===== src/rtl/ctrl_fsm.sv =====
// Multi-cycle RV32I control unit: sequences FETCH/DECODE/EXEC/MEM/WB with req/gnt memory handshakes,
// traps on illegal opcodes or memory stalls, and counts retired instructions.
package ctrl_fsm_pkg;

    typedef enum logic [3:0] {
        ALU_ADD  = 4'd0,
        ALU_SUB  = 4'd1,
        ALU_SLL  = 4'd2,
        ALU_SLT  = 4'd3,
        ALU_SLTU = 4'd4,
        ALU_XOR  = 4'd5,
        ALU_SRL  = 4'd6,
        ALU_SRA  = 4'd7,
        ALU_OR   = 4'd8,
        ALU_AND  = 4'd9
    } aluop_sel_t;

    typedef enum logic [2:0] {
        S_FETCH  = 3'd0,
        S_DECODE = 3'd1,
        S_EXEC   = 3'd2,
        S_MEM    = 3'd3,
        S_WB     = 3'd4,
        S_TRAP   = 3'd5
    } state_t;

    localparam logic [6:0] OPC_OP     = 7'b0110011;
    localparam logic [6:0] OPC_OP_IMM = 7'b0010011;
    localparam logic [6:0] OPC_LOAD   = 7'b0000011;
    localparam logic [6:0] OPC_STORE  = 7'b0100011;
    localparam logic [6:0] OPC_BRANCH = 7'b1100011;
    localparam logic [6:0] OPC_JAL    = 7'b1101111;
    localparam logic [6:0] OPC_LUI    = 7'b0110111;

    localparam logic [2:0] IMM_I = 3'd0;
    localparam logic [2:0] IMM_S = 3'd1;
    localparam logic [2:0] IMM_B = 3'd2;
    localparam logic [2:0] IMM_U = 3'd3;
    localparam logic [2:0] IMM_J = 3'd4;

    localparam logic [1:0] WB_ALU = 2'd0;
    localparam logic [1:0] WB_MEM = 2'd1;
    localparam logic [1:0] WB_PC4 = 2'd2;
    localparam logic [1:0] WB_IMM = 2'd3;

    localparam logic [1:0] CAUSE_NONE    = 2'd0;
    localparam logic [1:0] CAUSE_ILLEGAL = 2'd1;
    localparam logic [1:0] CAUSE_IMEM_TO = 2'd2;
    localparam logic [1:0] CAUSE_DMEM_TO = 2'd3;

endpackage

// Handshake: a request (imem_req/dmem_req) stays high every cycle until the matching gnt is seen
// high in the same cycle; gnt without a request is ignored. instr and load data are valid with gnt.
module ctrl_fsm
    import ctrl_fsm_pkg::*;
#(
    parameter int CNT_WIDTH   = 32,
    parameter int TIMEOUT_CYC = 16
) (
    input  logic                 clk,
    input  logic                 rst,
    input  logic [31:0]          instr,
    input  logic                 alu_zero,
    input  logic                 imem_gnt,
    input  logic                 dmem_gnt,
    output logic                 imem_req,
    output logic                 dmem_req,
    output logic                 mem_wen,
    output logic                 ir_wen,
    output logic                 pc_wen,
    output logic                 pc_src,
    output aluop_sel_t           alu_sel,
    output logic                 alu_src,
    output logic [2:0]           imm_src,
    output logic                 reg_wen,
    output logic [1:0]           reg_wdata_src,
    output logic                 halted,
    output logic [1:0]           trap_cause,
    output logic [CNT_WIDTH-1:0] instret
);

    localparam int WAIT_W = $clog2(TIMEOUT_CYC + 1);
    localparam logic [WAIT_W-1:0] WAIT_LIM = WAIT_W'(TIMEOUT_CYC - 1);

    state_t               state;
    state_t               state_nx;
    logic [WAIT_W-1:0]    wait_cnt;
    logic [WAIT_W-1:0]    wait_nx;
    logic [1:0]           cause_q;
    logic [1:0]           cause_nx;
    logic [CNT_WIDTH-1:0] cnt_q;
    logic                 retire;
    logic                 fetch_take;

    // Only the fields the control path needs are kept from the fetched word.
    logic [6:0]           opcode;
    logic [2:0]           funct3;
    logic                 funct7_alt;

    logic                 unused_instr_bits;
    assign unused_instr_bits = ^{instr[31], instr[29:15], instr[11:7]};

    logic       is_load;
    logic       is_store;
    logic       is_branch;
    logic       is_jal;
    logic       legal;
    aluop_sel_t dec_alu;
    logic       dec_alu_src;
    logic [2:0] dec_imm;
    logic [1:0] dec_wsrc;

    function automatic aluop_sel_t alu_from_funct(input logic [2:0] f3, input logic alt,
                                                  input logic reg_form);
        aluop_sel_t op;
        case (f3)
            3'd0:    op = (alt && reg_form) ? ALU_SUB : ALU_ADD;
            3'd1:    op = ALU_SLL;
            3'd2:    op = ALU_SLT;
            3'd3:    op = ALU_SLTU;
            3'd4:    op = ALU_XOR;
            3'd5:    op = alt ? ALU_SRA : ALU_SRL;
            3'd6:    op = ALU_OR;
            default: op = ALU_AND;
        endcase
        return op;
    endfunction

    assign is_load   = (opcode == OPC_LOAD);
    assign is_store  = (opcode == OPC_STORE);
    assign is_branch = (opcode == OPC_BRANCH);
    assign is_jal    = (opcode == OPC_JAL);

    always_comb begin
        dec_alu     = ALU_ADD;
        dec_alu_src = 1'b0;
        dec_imm     = IMM_I;
        dec_wsrc    = WB_ALU;
        legal       = 1'b1;
        case (opcode)
            OPC_OP:     dec_alu = alu_from_funct(funct3, funct7_alt, 1'b1);
            OPC_OP_IMM: begin
                dec_alu     = alu_from_funct(funct3, funct7_alt, 1'b0);
                dec_alu_src = 1'b1;
            end
            OPC_LOAD: begin
                dec_alu_src = 1'b1;
                dec_wsrc    = WB_MEM;
            end
            OPC_STORE: begin
                dec_alu_src = 1'b1;
                dec_imm     = IMM_S;
            end
            OPC_BRANCH: begin
                dec_alu = ALU_SUB;
                dec_imm = IMM_B;
                legal   = (funct3[2:1] == 2'b00);
            end
            OPC_JAL: begin
                dec_imm  = IMM_J;
                dec_wsrc = WB_PC4;
            end
            OPC_LUI: begin
                dec_imm  = IMM_U;
                dec_wsrc = WB_IMM;
            end
            default:    legal = 1'b0;
        endcase
    end

    assign fetch_take = (state == S_FETCH) && imem_gnt;

    always_ff @(posedge clk) begin
        if (rst) begin
            state      <= S_FETCH;
            wait_cnt   <= '0;
            cause_q    <= CAUSE_NONE;
            cnt_q      <= '0;
            opcode     <= '0;
            funct3     <= '0;
            funct7_alt <= 1'b0;
        end else begin
            state    <= state_nx;
            wait_cnt <= wait_nx;
            cause_q  <= cause_nx;
            if (retire) begin
                cnt_q <= cnt_q + 1'b1;
            end
            if (fetch_take) begin
                opcode     <= instr[6:0];
                funct3     <= instr[14:12];
                funct7_alt <= instr[30];
            end
        end
    end

    always_comb begin
        state_nx      = state;
        wait_nx       = '0;
        cause_nx      = cause_q;
        retire        = 1'b0;
        imem_req      = 1'b0;
        dmem_req      = 1'b0;
        mem_wen       = 1'b0;
        ir_wen        = 1'b0;
        pc_wen        = 1'b0;
        pc_src        = 1'b0;
        alu_sel       = ALU_ADD;
        alu_src       = 1'b0;
        imm_src       = IMM_I;
        reg_wen       = 1'b0;
        reg_wdata_src = WB_ALU;
        halted        = 1'b0;
        trap_cause    = cause_q;

        // Decoded datapath controls stay stable for the whole life of the instruction.
        if (state inside {S_DECODE, S_EXEC, S_MEM, S_WB}) begin
            alu_sel       = dec_alu;
            alu_src       = dec_alu_src;
            imm_src       = dec_imm;
            reg_wdata_src = dec_wsrc;
        end

        unique case (state)
            S_FETCH: begin
                imem_req = 1'b1;
                if (imem_gnt) begin
                    ir_wen   = 1'b1;
                    state_nx = S_DECODE;
                end else if (wait_cnt == WAIT_LIM) begin
                    state_nx = S_TRAP;
                    cause_nx = CAUSE_IMEM_TO;
                end else begin
                    wait_nx = wait_cnt + 1'b1;
                end
            end
            S_DECODE: begin
                if (legal) begin
                    state_nx = S_EXEC;
                end else begin
                    state_nx = S_TRAP;
                    cause_nx = CAUSE_ILLEGAL;
                end
            end
            S_EXEC: begin
                if (is_branch) begin
                    pc_wen   = 1'b1;
                    pc_src   = funct3[0] ? !alu_zero : alu_zero;
                    retire   = 1'b1;
                    state_nx = S_FETCH;
                end else if (is_load || is_store) begin
                    state_nx = S_MEM;
                end else begin
                    state_nx = S_WB;
                end
            end
            S_MEM: begin
                dmem_req = 1'b1;
                mem_wen  = is_store;
                if (dmem_gnt) begin
                    if (is_store) begin
                        pc_wen   = 1'b1;
                        retire   = 1'b1;
                        state_nx = S_FETCH;
                    end else begin
                        state_nx = S_WB;
                    end
                end else if (wait_cnt == WAIT_LIM) begin
                    state_nx = S_TRAP;
                    cause_nx = CAUSE_DMEM_TO;
                end else begin
                    wait_nx = wait_cnt + 1'b1;
                end
            end
            S_WB: begin
                reg_wen  = 1'b1;
                pc_wen   = 1'b1;
                pc_src   = is_jal;
                retire   = 1'b1;
                state_nx = S_FETCH;
            end
            S_TRAP: begin
                halted = 1'b1;
            end
            default: begin
                state_nx = S_FETCH;
            end
        endcase

        if (rst) begin
            imem_req      = 1'b0;
            dmem_req      = 1'b0;
            mem_wen       = 1'b0;
            ir_wen        = 1'b0;
            pc_wen        = 1'b0;
            pc_src        = 1'b0;
            alu_sel       = ALU_ADD;
            alu_src       = 1'b0;
            imm_src       = IMM_I;
            reg_wen       = 1'b0;
            reg_wdata_src = WB_ALU;
            halted        = 1'b0;
            trap_cause    = CAUSE_NONE;
        end
    end

    assign instret = rst ? '0 : cnt_q;

endmodule


===== config.mk =====
export PLATFORM = ihp-sg13g2
export DESIGN_NAME = ctrl_fsm
export DESIGN_NICKNAME = d
export VERILOG_FILES = /design/src/rtl/ctrl_fsm.sv
export SDC_FILE = /design/constraint.sdc
export NUM_CORES = 1
export LEC_CHECK = 0
export BUFFER_PORTS_ARGS = -buffer_cell sg13g2_buf_2
export CORE_UTILIZATION = 59
export DETAILED_ROUTE_END_ITERATION = 7
export PLACE_DENSITY = 0.88
export SLEW_MARGIN = 20
export SYNTH_ARGS = -nofsm -noshare
export SYNTH_HDL_FRONTEND = slang
export SYNTH_SLANG_ARGS = --single-unit

===== constraint.sdc =====
create_clock -name clk -period 2.7 [get_ports clk]
set_input_delay 0.27 -clock clk [delete_from_list [all_inputs] [get_ports clk]]
set_output_delay 0.27 -clock clk [all_outputs]
set_load 0.01 [all_outputs]

Word-level counts from Yosys, hierarchy flattened
Cells that the tools add are included.

Register bits after elaboration: 53. Input port bits: 37. Output and inout bits: 52. Logic and storage cells: 103.

$add $sub $neg: 2. Equal/unequal tests: 24. Muxes and demuxes: 59. Reductions and logical operators: 11.

Operator list (count): 4-bit case mux with 7 select lines (2); 32-bit by 1-bit adder with 32-bit output (second input constant) (1); 32-bit two-way mux (1); 3-bit two-way mux (9); 1-bit two-way mux (25); 7-bit by 6-bit equality test with 1-bit output (second input constant) (3); 2-bit two-way mux (8); 3-bit equality test (second input constant) (5); 5-bit two-way mux (3); 3-bit case mux with 5 select lines (1); 7-bit equality test (second input constant) (2); 3-bit by 2-bit equality test with 1-bit output (second input constant) (4); 2-bit case mux with 3 select lines (2); 3-bit case mux with 4 select lines (1); 4-bit case mux with 3 select lines (1); 5-bit case mux with 2 select lines (1); 4-bit two-way mux (2); 7-bit by 2-bit equality test with 1-bit output (second input constant) (1); 7-bit by 5-bit equality test with 1-bit output (second input constant) (1); 3-bit by 1-bit equality test with 1-bit output (second input constant) (2); 3-bit logical NOT (2); 2-bit inequality test (second input constant) (3); 6-bit AND reduction (1); 6-bit OR reduction (1); 12 further kinds (14).

Logic depth before layout (Yosys ltp)
Gate-level depths: netlist of run 1.

Word-level depth: 5. Depth in mapped cells: 8. Mapped depth without buffers: 6.

Worst setup path after synthesis of run 1
No wires, ideal clock.

Path type: reg-to-output. From: register state[1]. To: output alu_sel[0]. Arrival time: 1101 ps. Data required time: 2430 ps. Setup slack: 1329 ps. Cell stages (with the launch flop): 8. Path buffers: 1. Cells stage by stage: dfrbpq_1 -> buf_2 -> nand2b_1 -> nor2_1 -> o21ai_1 -> nor3_1 -> nand2_1 -> o21ai_1.

Cells in the longest elaborated chain, start to end: 4. Elaborated cells between the ends (all ways): 7. Those cells by class: 4 x eq/ne; 2 x mux; 1 x reduce/logical.

RTL lines: start, declared (RTL line 86) `state_t state;`; start signal, assigned (RTL line 184) `state <= state_nx;`; 3-bit by 1-bit equality test with 1-bit output, or another cell as far along (RTL line 218) `if (state inside {S_DECODE, S_EXEC, S_MEM, S_WB}) begin`; 4-bit nonzero test (*) (RTL line 218); 4-bit two-way mux (*) (RTL line 218); 4-bit two-way mux (*) (RTL line 291) `if (rst) begin`; end, declared (RTL line 73) `output aluop_sel_t alu_sel,`.

Every way passes the cells marked *; elsewhere a longest branch is shown, timed or not.

Worst setup path after layout of run 1
From: register cnt_q[2]. To: register cnt_q[22].

Cells in the longest elaborated chain, start to end: 1.

RTL lines: start, declared (RTL line 92) `logic [CNT_WIDTH-1:0] cnt_q;`; start signal, assigned (RTL line 188) `cnt_q <= cnt_q + 1'b1;`; 32-bit by 1-bit adder with 32-bit output (RTL line 188).

Every way passes these cells. A chain may end at the register's enable or synchronous reset.

==> metrics.md, run 1 <==
| Metric | Value |
|---|---|
| Multi-input logic area | `2881 um^2` |
| Die height | `133.6 um` |
| Pre-CTS WS | `0.8207 ns` |
| # nets final | `561` |
| CP max stage cell | `nand4_1` |
| WL/cell | `20.63 um` |
| Worst endpoint data arrival time | `2.00 ns` |
| Die W | `133.6 um` |
| Most frequent cells in the layout | `buf_2, nor2_1, dfrbpq_1, tiehi, nand2_1` |
| DR DRC count | `0` |
| Clock sink count | `53` |
| Max-fanout violation count | `0` |
| Primary FF master, synth | `dfrbpq_1` |
| Largest net degree at the start of global routing | `9` |
| IO Pins | `89` |
| Final Max Slew Viols | `0` |
| Port Buffers | `67` |
| Period minus WS final | `1.886 ns` |
| RSZ-0062 raised after global routing | `no` |
| Share of cells above drive strength 1 | `0.1524` |
| CTS clk-pin slew, worst paths | `0.05 ns` |
| CTS root buf | `buf_4` |
| Cell area after synthesis | `5732 um^2` |
| Final setup TNS | `0 ns` |
| Slew margin rel. | `0.8194` |
| Post-DP HPWL | `8741 um` |
| Synthesis-stage register bit count | `53` |
| H-tree depth | `3` |
| Synth top area share | `0.4530` |
| Max Clock Skew | `0.007109 ns` |
| First-pass DRT Iterations | `4` |
| Final cell count without fillers | `525` |
| Hold-fix buffers at CTS | `0` |
| Die area | `17840 um^2` |
| Final critical-path share of the clock period | `0.6987` |
| Initial core utilization | `0.6194` |
| Drt initial violations | `228` |
| PnR worst setup slack | `0.8136 ns` |
| Critical Path Start Type | `flop` |
| RD Place Congestion | `0.5075` |
| Cells after DPL | `513` |
| P_leak | `169.1 nW` |
| Synthesis warning total | `1` |
| Antenna violations before repair | `0` |
| VDD IR max | `0.003000 V` |
| Syn Area/Cell | `14.73 um^2` |
| CTS tree | `done` |
| Tap Cells | `0` |
| Routed WL | `10830 um` |
| Total GRT Usage | `0.08753` |
| Critical path class | `reg -> reg` |
| Antenna cells | `0` |
| Antenna viol nets, final | `0` |
| Fillers | `470` |
| PD cells | `215.5 nW/um^2` |
| CP delay by family, top | `simple AND/OR/NAND/NOR gates` |
| Unique cell type count in the Yosys netlist | `31` |
| Post-CTS Repair Setup Buffers | `0` |
| Status | `finished, final reports clean` |
| Most common cell after layout, fill and taps aside | `buf_2` |
| Worst path cell trace | `nand3_1, nor4_1, nand4_1, buf_1, nor4_1, xnor2_1, nor2_1` |
| Vias in the first global route | `2929` |
| Total grt overflow | `0` |
| Largest stage delay on the critical path | `0.46 ns` |
| Final Hold Vio Count | `0` |
| # rows | `25` |
| P&R area growth vs syn | `20.07%` |
| Crit end category | `flop` |
| Vias | `2911` |
| Latest clock arrival within the worst-skew pair | `0.23 ns` |
| First-pass GRT wire length | `17860 um` |
| Worst-Margin Slew | `0.4529 ns` |
| Number of CTS-inserted buffers | `9` |
| Core Region | `9253 um^2` |
| Max clock buf depth | `2` |
| Cells after Synth | `389` |
| Crit path required time | `2.82 ns` |
| Hold WC Path Type | `in -> reg` |
| Most used cell, CP | `nor4_1` |
| Sequential cell area | `2596 um^2` |
| # resized after CTS | `0` |
| Maxcap violations | `0` |
| Ranking of synthesized cells by area | `dfrbpq_1, nor2_1, nand2_1` |
| Vias per Instance | `5.545` |
| Leading area contributor after synthesis | `dfrbpq_1` |
| Worst path bufs/invs | `1` |
| Fmax | `530.1 MHz` |
| Endpoints failing setup | `0` |
| Peak fanout along the critical path | `8` |
| Sequential area share after synthesis | `0.4530` |
==> cell type report <==
| class | count | area share |
|---|---|---|
| Multi-Input combinational cell | 300 | 0.4187 |
| Sequential cell | 53 | 0.3773 |
| Timing Repair Buffer | 93 | 0.1157 |
| Tie cell | 53 | 0.05589 |
| Clock buffer | 9 | 0.01898 |
| Inverter | 14 | 0.01107 |
| Clock inverter | 3 | 0.002373 |
==> worst reg2reg max path, stage delays in order (launching register included) <==
cell      delay (ns)
dfrbpq_1        0.24
nand3_1         0.19
nor4_1          0.26
nand4_1         0.46
buf_1           0.23
nor4_1          0.21
xnor2_1         0.14
nor2_1          0.05
==> report_power, final <==
group,switching [W],total [W],internal [W]
combinational,0.0000649,0.000102,0.0000372
sequential,0.0000119,0.00109,0.00108
clock,0.000165,0.000292,0.000126
==> through the flow <==
stage                     total power (W)  hold slack (ns)  utilization  area [um^2]
after global routing             0.001538           0.1823       0.7437         6882
after global placement           0.001200           0.2732       0.7278         6735
final                            0.001483           0.2065       0.7437         6882
after CTS                        0.001493           0.1896       0.7437         6882
after detailed placement         0.001205           0.2725       0.7278         6735
after floorplan                  0.001171           0.2613            -         6109
==> metal layers <==
metal	global-route usage	routed length, um
Metal2	0.2436	6185
Metal3	0.1213	4220
Metal4	0.0002636	424
Metal5	0	0
==> registers in the layout, indices dropped and copies added, names as in the netlist <==
register,flops
cause_q,2
state,3
funct3,3
opcode,7
wait_cnt,5
funct7_alt,1
cnt_q,32
==> cell families after synthesis <==
family,Yosys count,synth area share
DFF,53,0.4530
buffers and inverters,35,0.04305
AOI/OAI and AO/OA,40,0.06741
other,1,0.001266
and+or+nand+nor,224,0.3390
muxes,8,0.02532
xor gates and xnor gates,28,0.07091
==> path summary, 6_finish.rpt <==
kind | start | to | slack, ns | cells past startpoint
worst max-delay path | cnt_q[2] | cnt_q[22] | 0.81 | 7
worst min register to register | wait_cnt[4] | wait_cnt[4] | 0.29 | 2
worst max register to register | cnt_q[2] | cnt_q[22] | 0.81 | 7
worst min-delay path | instr[2] | opcode[2] | 0.21 | 3
==> synthesized netlist by cell type, types with 3 or more instances <==
cell,instances
o21ai_1,8
nand3_1,11
a21oi_1,26
nor2b_1,35
and2_1,5
dfrbpq_1,53
nand3b_1,3
nor2_1,60
nand2_1,47
xnor2_1,23
buf_1,17
nor4_1,14
inv_1,14
mux2_1,8
or2_1,4
nor3_1,17
xor2_1,5
nand4_1,6
nor3_2,3
nand2b_1,11
and4_1,3
(Power assumes the default switching activity.)
==> run 2, diff against run 1 <==
Settings changed: ABC_AREA set to 1, CORE_UTILIZATION 59 to 48, PLACE_DENSITY 0.88 to 0.77.
Clock period 2.7 ns to 1.7 ns, I/O delays scaled along.
==> metrics.md, run 2 <==
| Metric | Value |
|---|---|
| Max clock buf depth | `2 (unchanged)` |
| Maxcap violations | `0 (unchanged)` |
| Worst reg2reg setup slack | `-0.38 ns (-1.20 ns)` |
| Final setup TNS | `-2.939 ns (-2.939 ns)` |
| Design Area, Final | `7336 um^2 (+6.6%)` |
| Cells after DPL | `590 (+15%)` |
| RD Place Congestion | `0.4993 (-1.6%)` |
| Slew margin rel. | `0.8885 (+0.06915)` |
| CTS clk-pin slew, worst paths | `0.05 ns (about the same)` |
| Hold WC Path Type | `in -> reg` |
| Post-DP HPWL | `8946 um (+2.4%)` |
| R2R Path Start | `state[0]` |
| Most instantiated cells after synthesis | `nor2_1, inv_1, dfrbpq_1` |
| WHS Path Cells | `3 (unchanged)` |
| IO Pins | `89 (unchanged)` |
| Top reg by flops | `cnt_q` |
| Clock sink count | `53 (unchanged)` |
| CTS root buf | `buf_4` |
| CP max stage cell | `dfrbpq_2` |
| Cells after Synth | `408 (+4.9%)` |
| VDD IR max | `0.01028 V (+240%)` |
| Pwr Total | `0.002894 W (+95%)` |
| Gate power share | `0.177 (+0.108)` |
| Syn Area/Cell | `13.27 um^2 (-9.9%)` |
| # nets final | `656 (+17%)` |
| Status | `complete, but fails checks` |
| Most common cell after layout, fill and taps aside | `buf_1` |
| Number of CTS-inserted buffers | `9 (unchanged)` |
| Hold Crit Start | `instr[30]` |
| Port Buffers | `67 (unchanged)` |
| Antenna viol nets, final | `0 (unchanged)` |
| Die height | `141.2 um (+5.7%)` |
| PnR worst setup slack | `-0.3819 ns (-1.195 ns)` |
| PD cells | `394.5 nW/um^2 (+83%)` |
| Cell area after synthesis | `5416 um^2 (-5.5%)` |
| Peak fanout along the critical path | `4 (-4)` |
| Fmax | `480.3 MHz (-9.4%)` |
| First-pass GRT wire length | `18350 um (+2.7%)` |
| Hold-fix buffers at CTS | `0 (unchanged)` |
| Switching power total | `0.0006388 W (+160%)` |
| CTS tree | `done` |
| Routed WL | `11170 um (+3.1%)` |
| Share of cells above drive strength 1 | `0.2131 (+0.06076)` |
| Int Power | `0.002255 W (+82%)` |
| Crit end category | `flop` |
| P_leak | `247.2 nW (+46%)` |
| Most frequent cells in the layout | `buf_1, nor2_1, buf_2, inv_1, tiehi` |
| Final Max Slew Viols | `0 (unchanged)` |
| Critical Path Start Type | `flop` |
| Synthesis-stage register bit count | `53 (unchanged)` |
| First-pass DRT Iterations | `4 (unchanged)` |
| RSZ-0062 raised after global routing | `yes` |
| Latest clock arrival within the worst-skew pair | `0.23 ns (about the same)` |
| Max Clock Skew | `0.004439 ns (-0.002670 ns)` |
| Vias per Instance | `5.000 (-9.8%)` |
| Worst-Margin Slew | `0.2795 ns (-0.1734 ns)` |
| # rows | `27 (+8.0%)` |
| Antenna cells | `0 (unchanged)` |
| Initial core utilization | `0.5025 (-0.1169)` |
| Die area | `19940 um^2 (+12%)` |
| Drt initial violations | `170 (-25%)` |
| Vias in the first global route | `3203 (+9.4%)` |
| Switching share of power | `0.2207 (+0.05746)` |
| Vias | `3120 (+7.2%)` |
| P&R area growth vs syn | `35.44%` |
| Biggest regs | `cnt_q: 32 flops, opcode: 7 flops, wait_cnt: 5 flops` |
| Synth top area share | `0.4794 (+0.02640)` |
| Area post-placement | `6871 um^2 (+2.0%)` |
| Fillers | `560 (+19%)` |
| Worst path bufs/invs | `1 (unchanged)` |
| Ranking of synthesized cells by area | `dfrbpq_1, nor2_1, inv_1` |
| Period minus WS final | `2.082 ns (+0.1955 ns)` |
| Crit path required time | `1.81 ns (-1.01 ns)` |
| Core Region | `10780 um^2 (+16%)` |
| Most frequent cell after synthesis | `nor2_1` |
| Reg2reg path depth | `16 (+9)` |
| Largest net degree at the start of global routing | `9 (unchanged)` |
| Reg2reg end | `cnt_q[28]` |
| Antenna violations before repair | `0 (unchanged)` |
| Synthesis warning total | `1 (unchanged)` |
| Sequential area share after synthesis | `0.4794 (+0.02640)` |
| Final Hold Vio Count | `0 (unchanged)` |
| Max FFs per register | `32 (unchanged)` |
| Leading area contributor after synthesis | `dfrbpq_1` |
| Failing checks | `setup timing` |
| Final core occ | `0.6806 (-0.06308)` |
| Total GRT Usage | `0.07905 (-0.008477)` |
| Critical path class | `reg -> reg` |
| Tap Cells | `0 (unchanged)` |
| Total grt overflow | `0 (unchanged)` |
| Largest stage delay on the critical path | `0.21 ns (-0.25 ns)` |
| Final critical-path share of the clock period | `1.225 (+0.5260)` |
| Worst path cell trace | `nand3_1, nor2b_2, nand3_1, nand2_2, nand4_1, buf_2, nor3_2, nand4_1, nor3_2, nand3_1, nor3_2, nand3_1, nor2_2, nand3_1, nand2_1, a21oi_1` |
| Final cell count without fillers | `624 (+19%)` |
| Worst endpoint data arrival time | `2.20 ns (+0.20 ns)` |
| Max-fanout violation count | `0 (unchanged)` |
| H-tree depth | `3 (unchanged)` |
| Hold Path End | `funct7_alt` |
| Primary FF master, synth | `dfrbpq_1` |
| Endpoints failing setup | `11 (+11)` |
| Die W | `141.2 um (+5.7%)` |
| DR DRC count | `0 (unchanged)` |
| CP delay by family, top | `simple AND/OR/NAND/NOR gates` |
| Most used cell, CP | `nand3_1` |
| Clk pwr share | `0.174 (-0.023)` |
| WL/cell | `17.90 um (-13%)` |
| Sequential Power Share | `0.650 (-0.084)` |
| Unique cell type count in the Yosys netlist | `26 (-16%)` |
-- run 2: kinds of logic after synthesis --
group / share of synthesized area
AND/OR/NAND/NOR: 0.3263
buffers and inverters: 0.09380
flip-flops: 0.4794
XOR/XNOR: 0.002680
AO/OA/AOI/OAI: 0.09648
other: 0.001340
-- run 2: per-stage QoR --
step | setup slack (ns) | hold WS (ns)
after detailed placement | -0.3701 | 0.2660
after CTS | -0.3350 | 0.08811
after floorplan | -0.3760 | 0.2455
final | -0.3819 | 0.1024
after global placement | -0.2484 | 0.2606
after global routing | -0.5706 | 0.08426
-- run 2: area by class of cell --
type,count,area (um^2),area share
flip-flops and latches,53,2602,0.3547
multi-input cells,266,2431,0.3314
repair buffers,160,1315,0.1793
inverters,76,426.4,0.05813
tie cells,53,384.7,0.05244
clock buffers,13,159.7,0.02177
clock inverters,3,16.33,0.002226
-- run 2: timing repair --
action	4_1_cts	5_1_grt
endpoints found under the setup margin	14	27
pin swaps	4	7
setup buffers	21	9
gates resized for setup	18	17
-- run 2: power groups by stage --
stage,Clock [W],Sequential (W),Combinational (W)
CTS,0.000528,0.00188,0.000486
global placement,0,0.00190,0.000469
finish,0.000503,0.00188,0.000511
detailed placement,0,0.00191,0.000482
global route,0.000583,0.00188,0.000576
floorplan,0,0.00190,0.000295
-- run 2: worst register-to-register path, delay by kind of cell, from the launching register on --
| family | cells | stage delay [ns] |
|---|---|---|
| simple gates | 14 | 1.60 |
| compound gates | 1 | 0.04 |
| flops | 1 | 0.21 |
| buf+inv | 1 | 0.11 |
-- run 2: how the worst max path moves through the flow --
stage / start / depth (start not counted) / endpoint / slack, ns
after global routing: state[2] / 17 / cnt_q[31] / -0.57
after floorplan: state[2] / 16 / cnt_q[31] / -0.38
after global placement: cnt_q[6] / 15 / cnt_q[31] / -0.25
after detailed placement: cnt_q[7] / 15 / cnt_q[28] / -0.37
final: state[0] / 16 / cnt_q[28] / -0.38
after CTS: state[2] / 17 / cnt_q[28] / -0.33
-- run 2: routing by layer --
layer   GRT usage  wire [um]
Metal4   0.003731        287
Metal5          0         36
Metal3     0.1208       4717
Metal2     0.2015       6128
==> run 3, diff against run 2 <==
--- a/config.mk
+++ b/config.mk
@@ -11,4 +11,5 @@
 export DETAILED_ROUTE_END_ITERATION = 7
 export PLACE_DENSITY = 0.77
+export SETUP_SLACK_MARGIN = 0.2
 export SLEW_MARGIN = 20
 export SYNTH_ARGS = -nofsm -noshare
==> constraint.sdc (replaced) <==
create_clock -name clk -period 1.7 [get_ports clk]
set_input_delay 0.085 -clock clk [delete_from_list [all_inputs] [get_ports clk]]
set_output_delay 0.085 -clock clk [all_outputs]
set_load 0.01 [all_outputs]
==> metrics.md, run 3 (synthesis gave the netlist of run 2 again) <==
| Metric | Value |
|---|---|
| Critical Path Start Type | `flop` |
| RD Place Congestion | `0.5016 (+0.46%)` |
| Final Max Slew Viols | `0 (unchanged)` |
| Initial core utilization | `0.5025 (unchanged)` |
| P&R area growth vs syn | `38.93%` |
| Antenna violations before repair | `0 (unchanged)` |
| DR DRC count | `0 (unchanged)` |
| IO Pins | `89 (unchanged)` |
| DR WL Metal4 | `333 um (+16%)` |
| First-pass GRT wire length | `18270 um (-0.47%)` |
| Critical path class | `reg -> reg` |
| Peak fanout along the critical path | `3 (-1)` |
| Final core occ | `0.6981 (+0.01751)` |
| P_leak | `235.0 nW (-4.9%)` |
| Share of cells above drive strength 1 | `0.2567 (+0.04359)` |
| Final cell count without fillers | `631 (+1.1%)` |
| Crit end category | `flop` |
| Routed WL | `11780 um (+5.4%)` |
| Hold WC Path Type | `in -> reg` |
| Worst-Margin Slew | `0.3003 ns (+0.02086 ns)` |
| Max-fanout violation count | `0 (unchanged)` |
| Fillers | `562 (+0.36%)` |
| Top reg by flops | `cnt_q` |
| Die W | `141.2 um (unchanged)` |
| # rows | `27 (unchanged)` |
| Post-DP HPWL | `9045 um (+1.1%)` |
| Fmax | `465.3 MHz (-3.1%)` |
| Slew margin rel. | `0.8802 (-0.008319)` |
| Die height | `141.2 um (unchanged)` |
| Cells after DPL | `589 (-0.17%)` |
| Vias | `3181 (+2.0%)` |
| Pwr Total | `0.002884 W (-0.34%)` |
| Clock sink count | `53 (unchanged)` |
| CTS root buf | `buf_4` |
| Total GRT Usage | `0.07951 (+0.0004569)` |
| Number of CTS-inserted buffers | `9 (unchanged)` |
| Port Buffers | `67 (unchanged)` |
| CTS tree | `done` |
| Antenna cells | `0 (unchanged)` |
| Total grt overflow | `0 (unchanged)` |
| # nets final | `667 (+1.7%)` |
| Maxcap violations | `0 (unchanged)` |
| Vias per Instance | `5.041 (+0.82%)` |
| CTS clk-pin slew, worst paths | `0.05 ns (about the same)` |
| Status | `complete, but fails checks` |
| First-pass DRT Iterations | `5 (+1)` |
| Core Region | `10780 um^2 (unchanged)` |
| Detailed-routed wire length on Metal3 | `4729 um (+0.25%)` |
| Fin Hold WS | `0.01460 ns (-0.08780 ns)` |
| Drt initial violations | `261 (+54%)` |
| Largest net degree at the start of global routing | `9 (unchanged)` |
| Max clock buf depth | `2 (unchanged)` |
| Latest clock arrival within the worst-skew pair | `0.23 ns (about the same)` |
| PnR worst setup slack | `-0.4490 ns (-0.06714 ns)` |
| Final critical-path share of the clock period | `1.264 (+0.03949)` |
| VDD IR max | `0.004984 V (-52%)` |
| WL/cell | `18.66 um (+4.3%)` |
| Biggest regs | `cnt_q: 32 flops, opcode: 7 flops, wait_cnt: 5 flops` |
| Crit path required time | `1.81 ns (about the same)` |
| PD cells | `383.3 nW/um^2 (-2.8%)` |
| Worst endpoint data arrival time | `2.26 ns (+0.06 ns)` |
| Max Used Layer | `Metal4` |
| Failing checks | `setup timing` |
| Endpoints failing setup | `12 (+1)` |
| Period minus WS final | `2.149 ns (+0.06714 ns)` |
| Antenna viol nets, final | `0 (unchanged)` |
| Die area | `19940 um^2 (unchanged)` |
| H-tree depth | `3 (unchanged)` |
| Vias in the first global route | `3131 (-2.2%)` |
| Most common cell after layout, fill and taps aside | `buf_1` |
| Final Hold Vio Count | `0 (unchanged)` |
| Max Clock Skew | `0.003830 ns (-0.0006095 ns)` |
| RSZ-0062 raised after global routing | `yes` |
| Worst reg2reg setup slack | `-0.45 ns (-0.07 ns)` |
| Tap Cells | `0 (unchanged)` |
| Max FFs per register | `32 (unchanged)` |
| Wl on Metal2 | `6714 um (+9.6%)` |
| Most frequent cells in the layout | `buf_1, buf_2, nor2_1, inv_1, tiehi` |
## run 3: repair_timing
item                                   4_1_cts  5_1_grt
pin swaps                                    6       16
setup buffers                               14       14
setup endpoints to repair                   18       30
endpoints found under the hold margin        1        1
hold buffers                                 1        1
resized for setup                           23       34
## run 3: where the power goes
group          internal [W]  switching (W)  total (W)
combinational      0.000206       0.000331   0.000537
sequential          0.00183      0.0000478    0.00188
clock              0.000201       0.000264   0.000464
## run 3: worst max-delay path, stage by stage, from the launching register on
cell      delay, ns
dfrbpq_2       0.20
inv_4          0.03
nand3_1        0.12
nor2b_2        0.09
nand3_1        0.11
nand2_2        0.07
nand4_1        0.09
buf_2          0.11
nor3_2         0.09
nand4_1        0.20
nor3_2         0.13
nand3_1        0.14
nor3_2         0.11
nand3_1        0.19
nor3_2         0.15
buf_1          0.12
inv_2          0.04
a21oi_2        0.06
## run 3: final cells by class
type | count | area, um^2 | area share
multi-input combinational | 266 | 2531 | 0.3364
clock buffer | 9 | 130.6 | 0.01736
inverter | 76 | 435.5 | 0.05787
sequential | 53 | 2604 | 0.3460
tie | 53 | 384.7 | 0.05112
timing repair buffer | 171 | 1422 | 0.1891
clock inverter | 3 | 16.33 | 0.002170
## run 3: through the flow
stage | TNS, ns | cell area (um^2) | worst slack, ns
4_1_cts | -2.112 | 7252 | -0.3033
5_1_grt | -6.249 | 7524 | -0.6185
2_1_floorplan | -2.429 | 5815 | -0.3760
3_5_place_dp | -2.086 | 6882 | -0.3162
3_3_place_gp | -1.614 | 6882 | -0.2410
6_report | -4.021 | 7524 | -0.4490
## run 3: worst paths after layout
kind,from,endpoint,cells after the start
min reg2reg,wait_cnt[0],wait_cnt[0],1
min,instr[6],opcode[6],3
max,state[2],cnt_q[30],17
max reg2reg,state[2],cnt_q[30],17
## run 3: metal layers
layer	vias up	global-route usage
Metal1	1727	-
Metal2	1375	0.2087
Metal3	79	0.1196
Metal4	0	0.0002332
Metal5	-	0
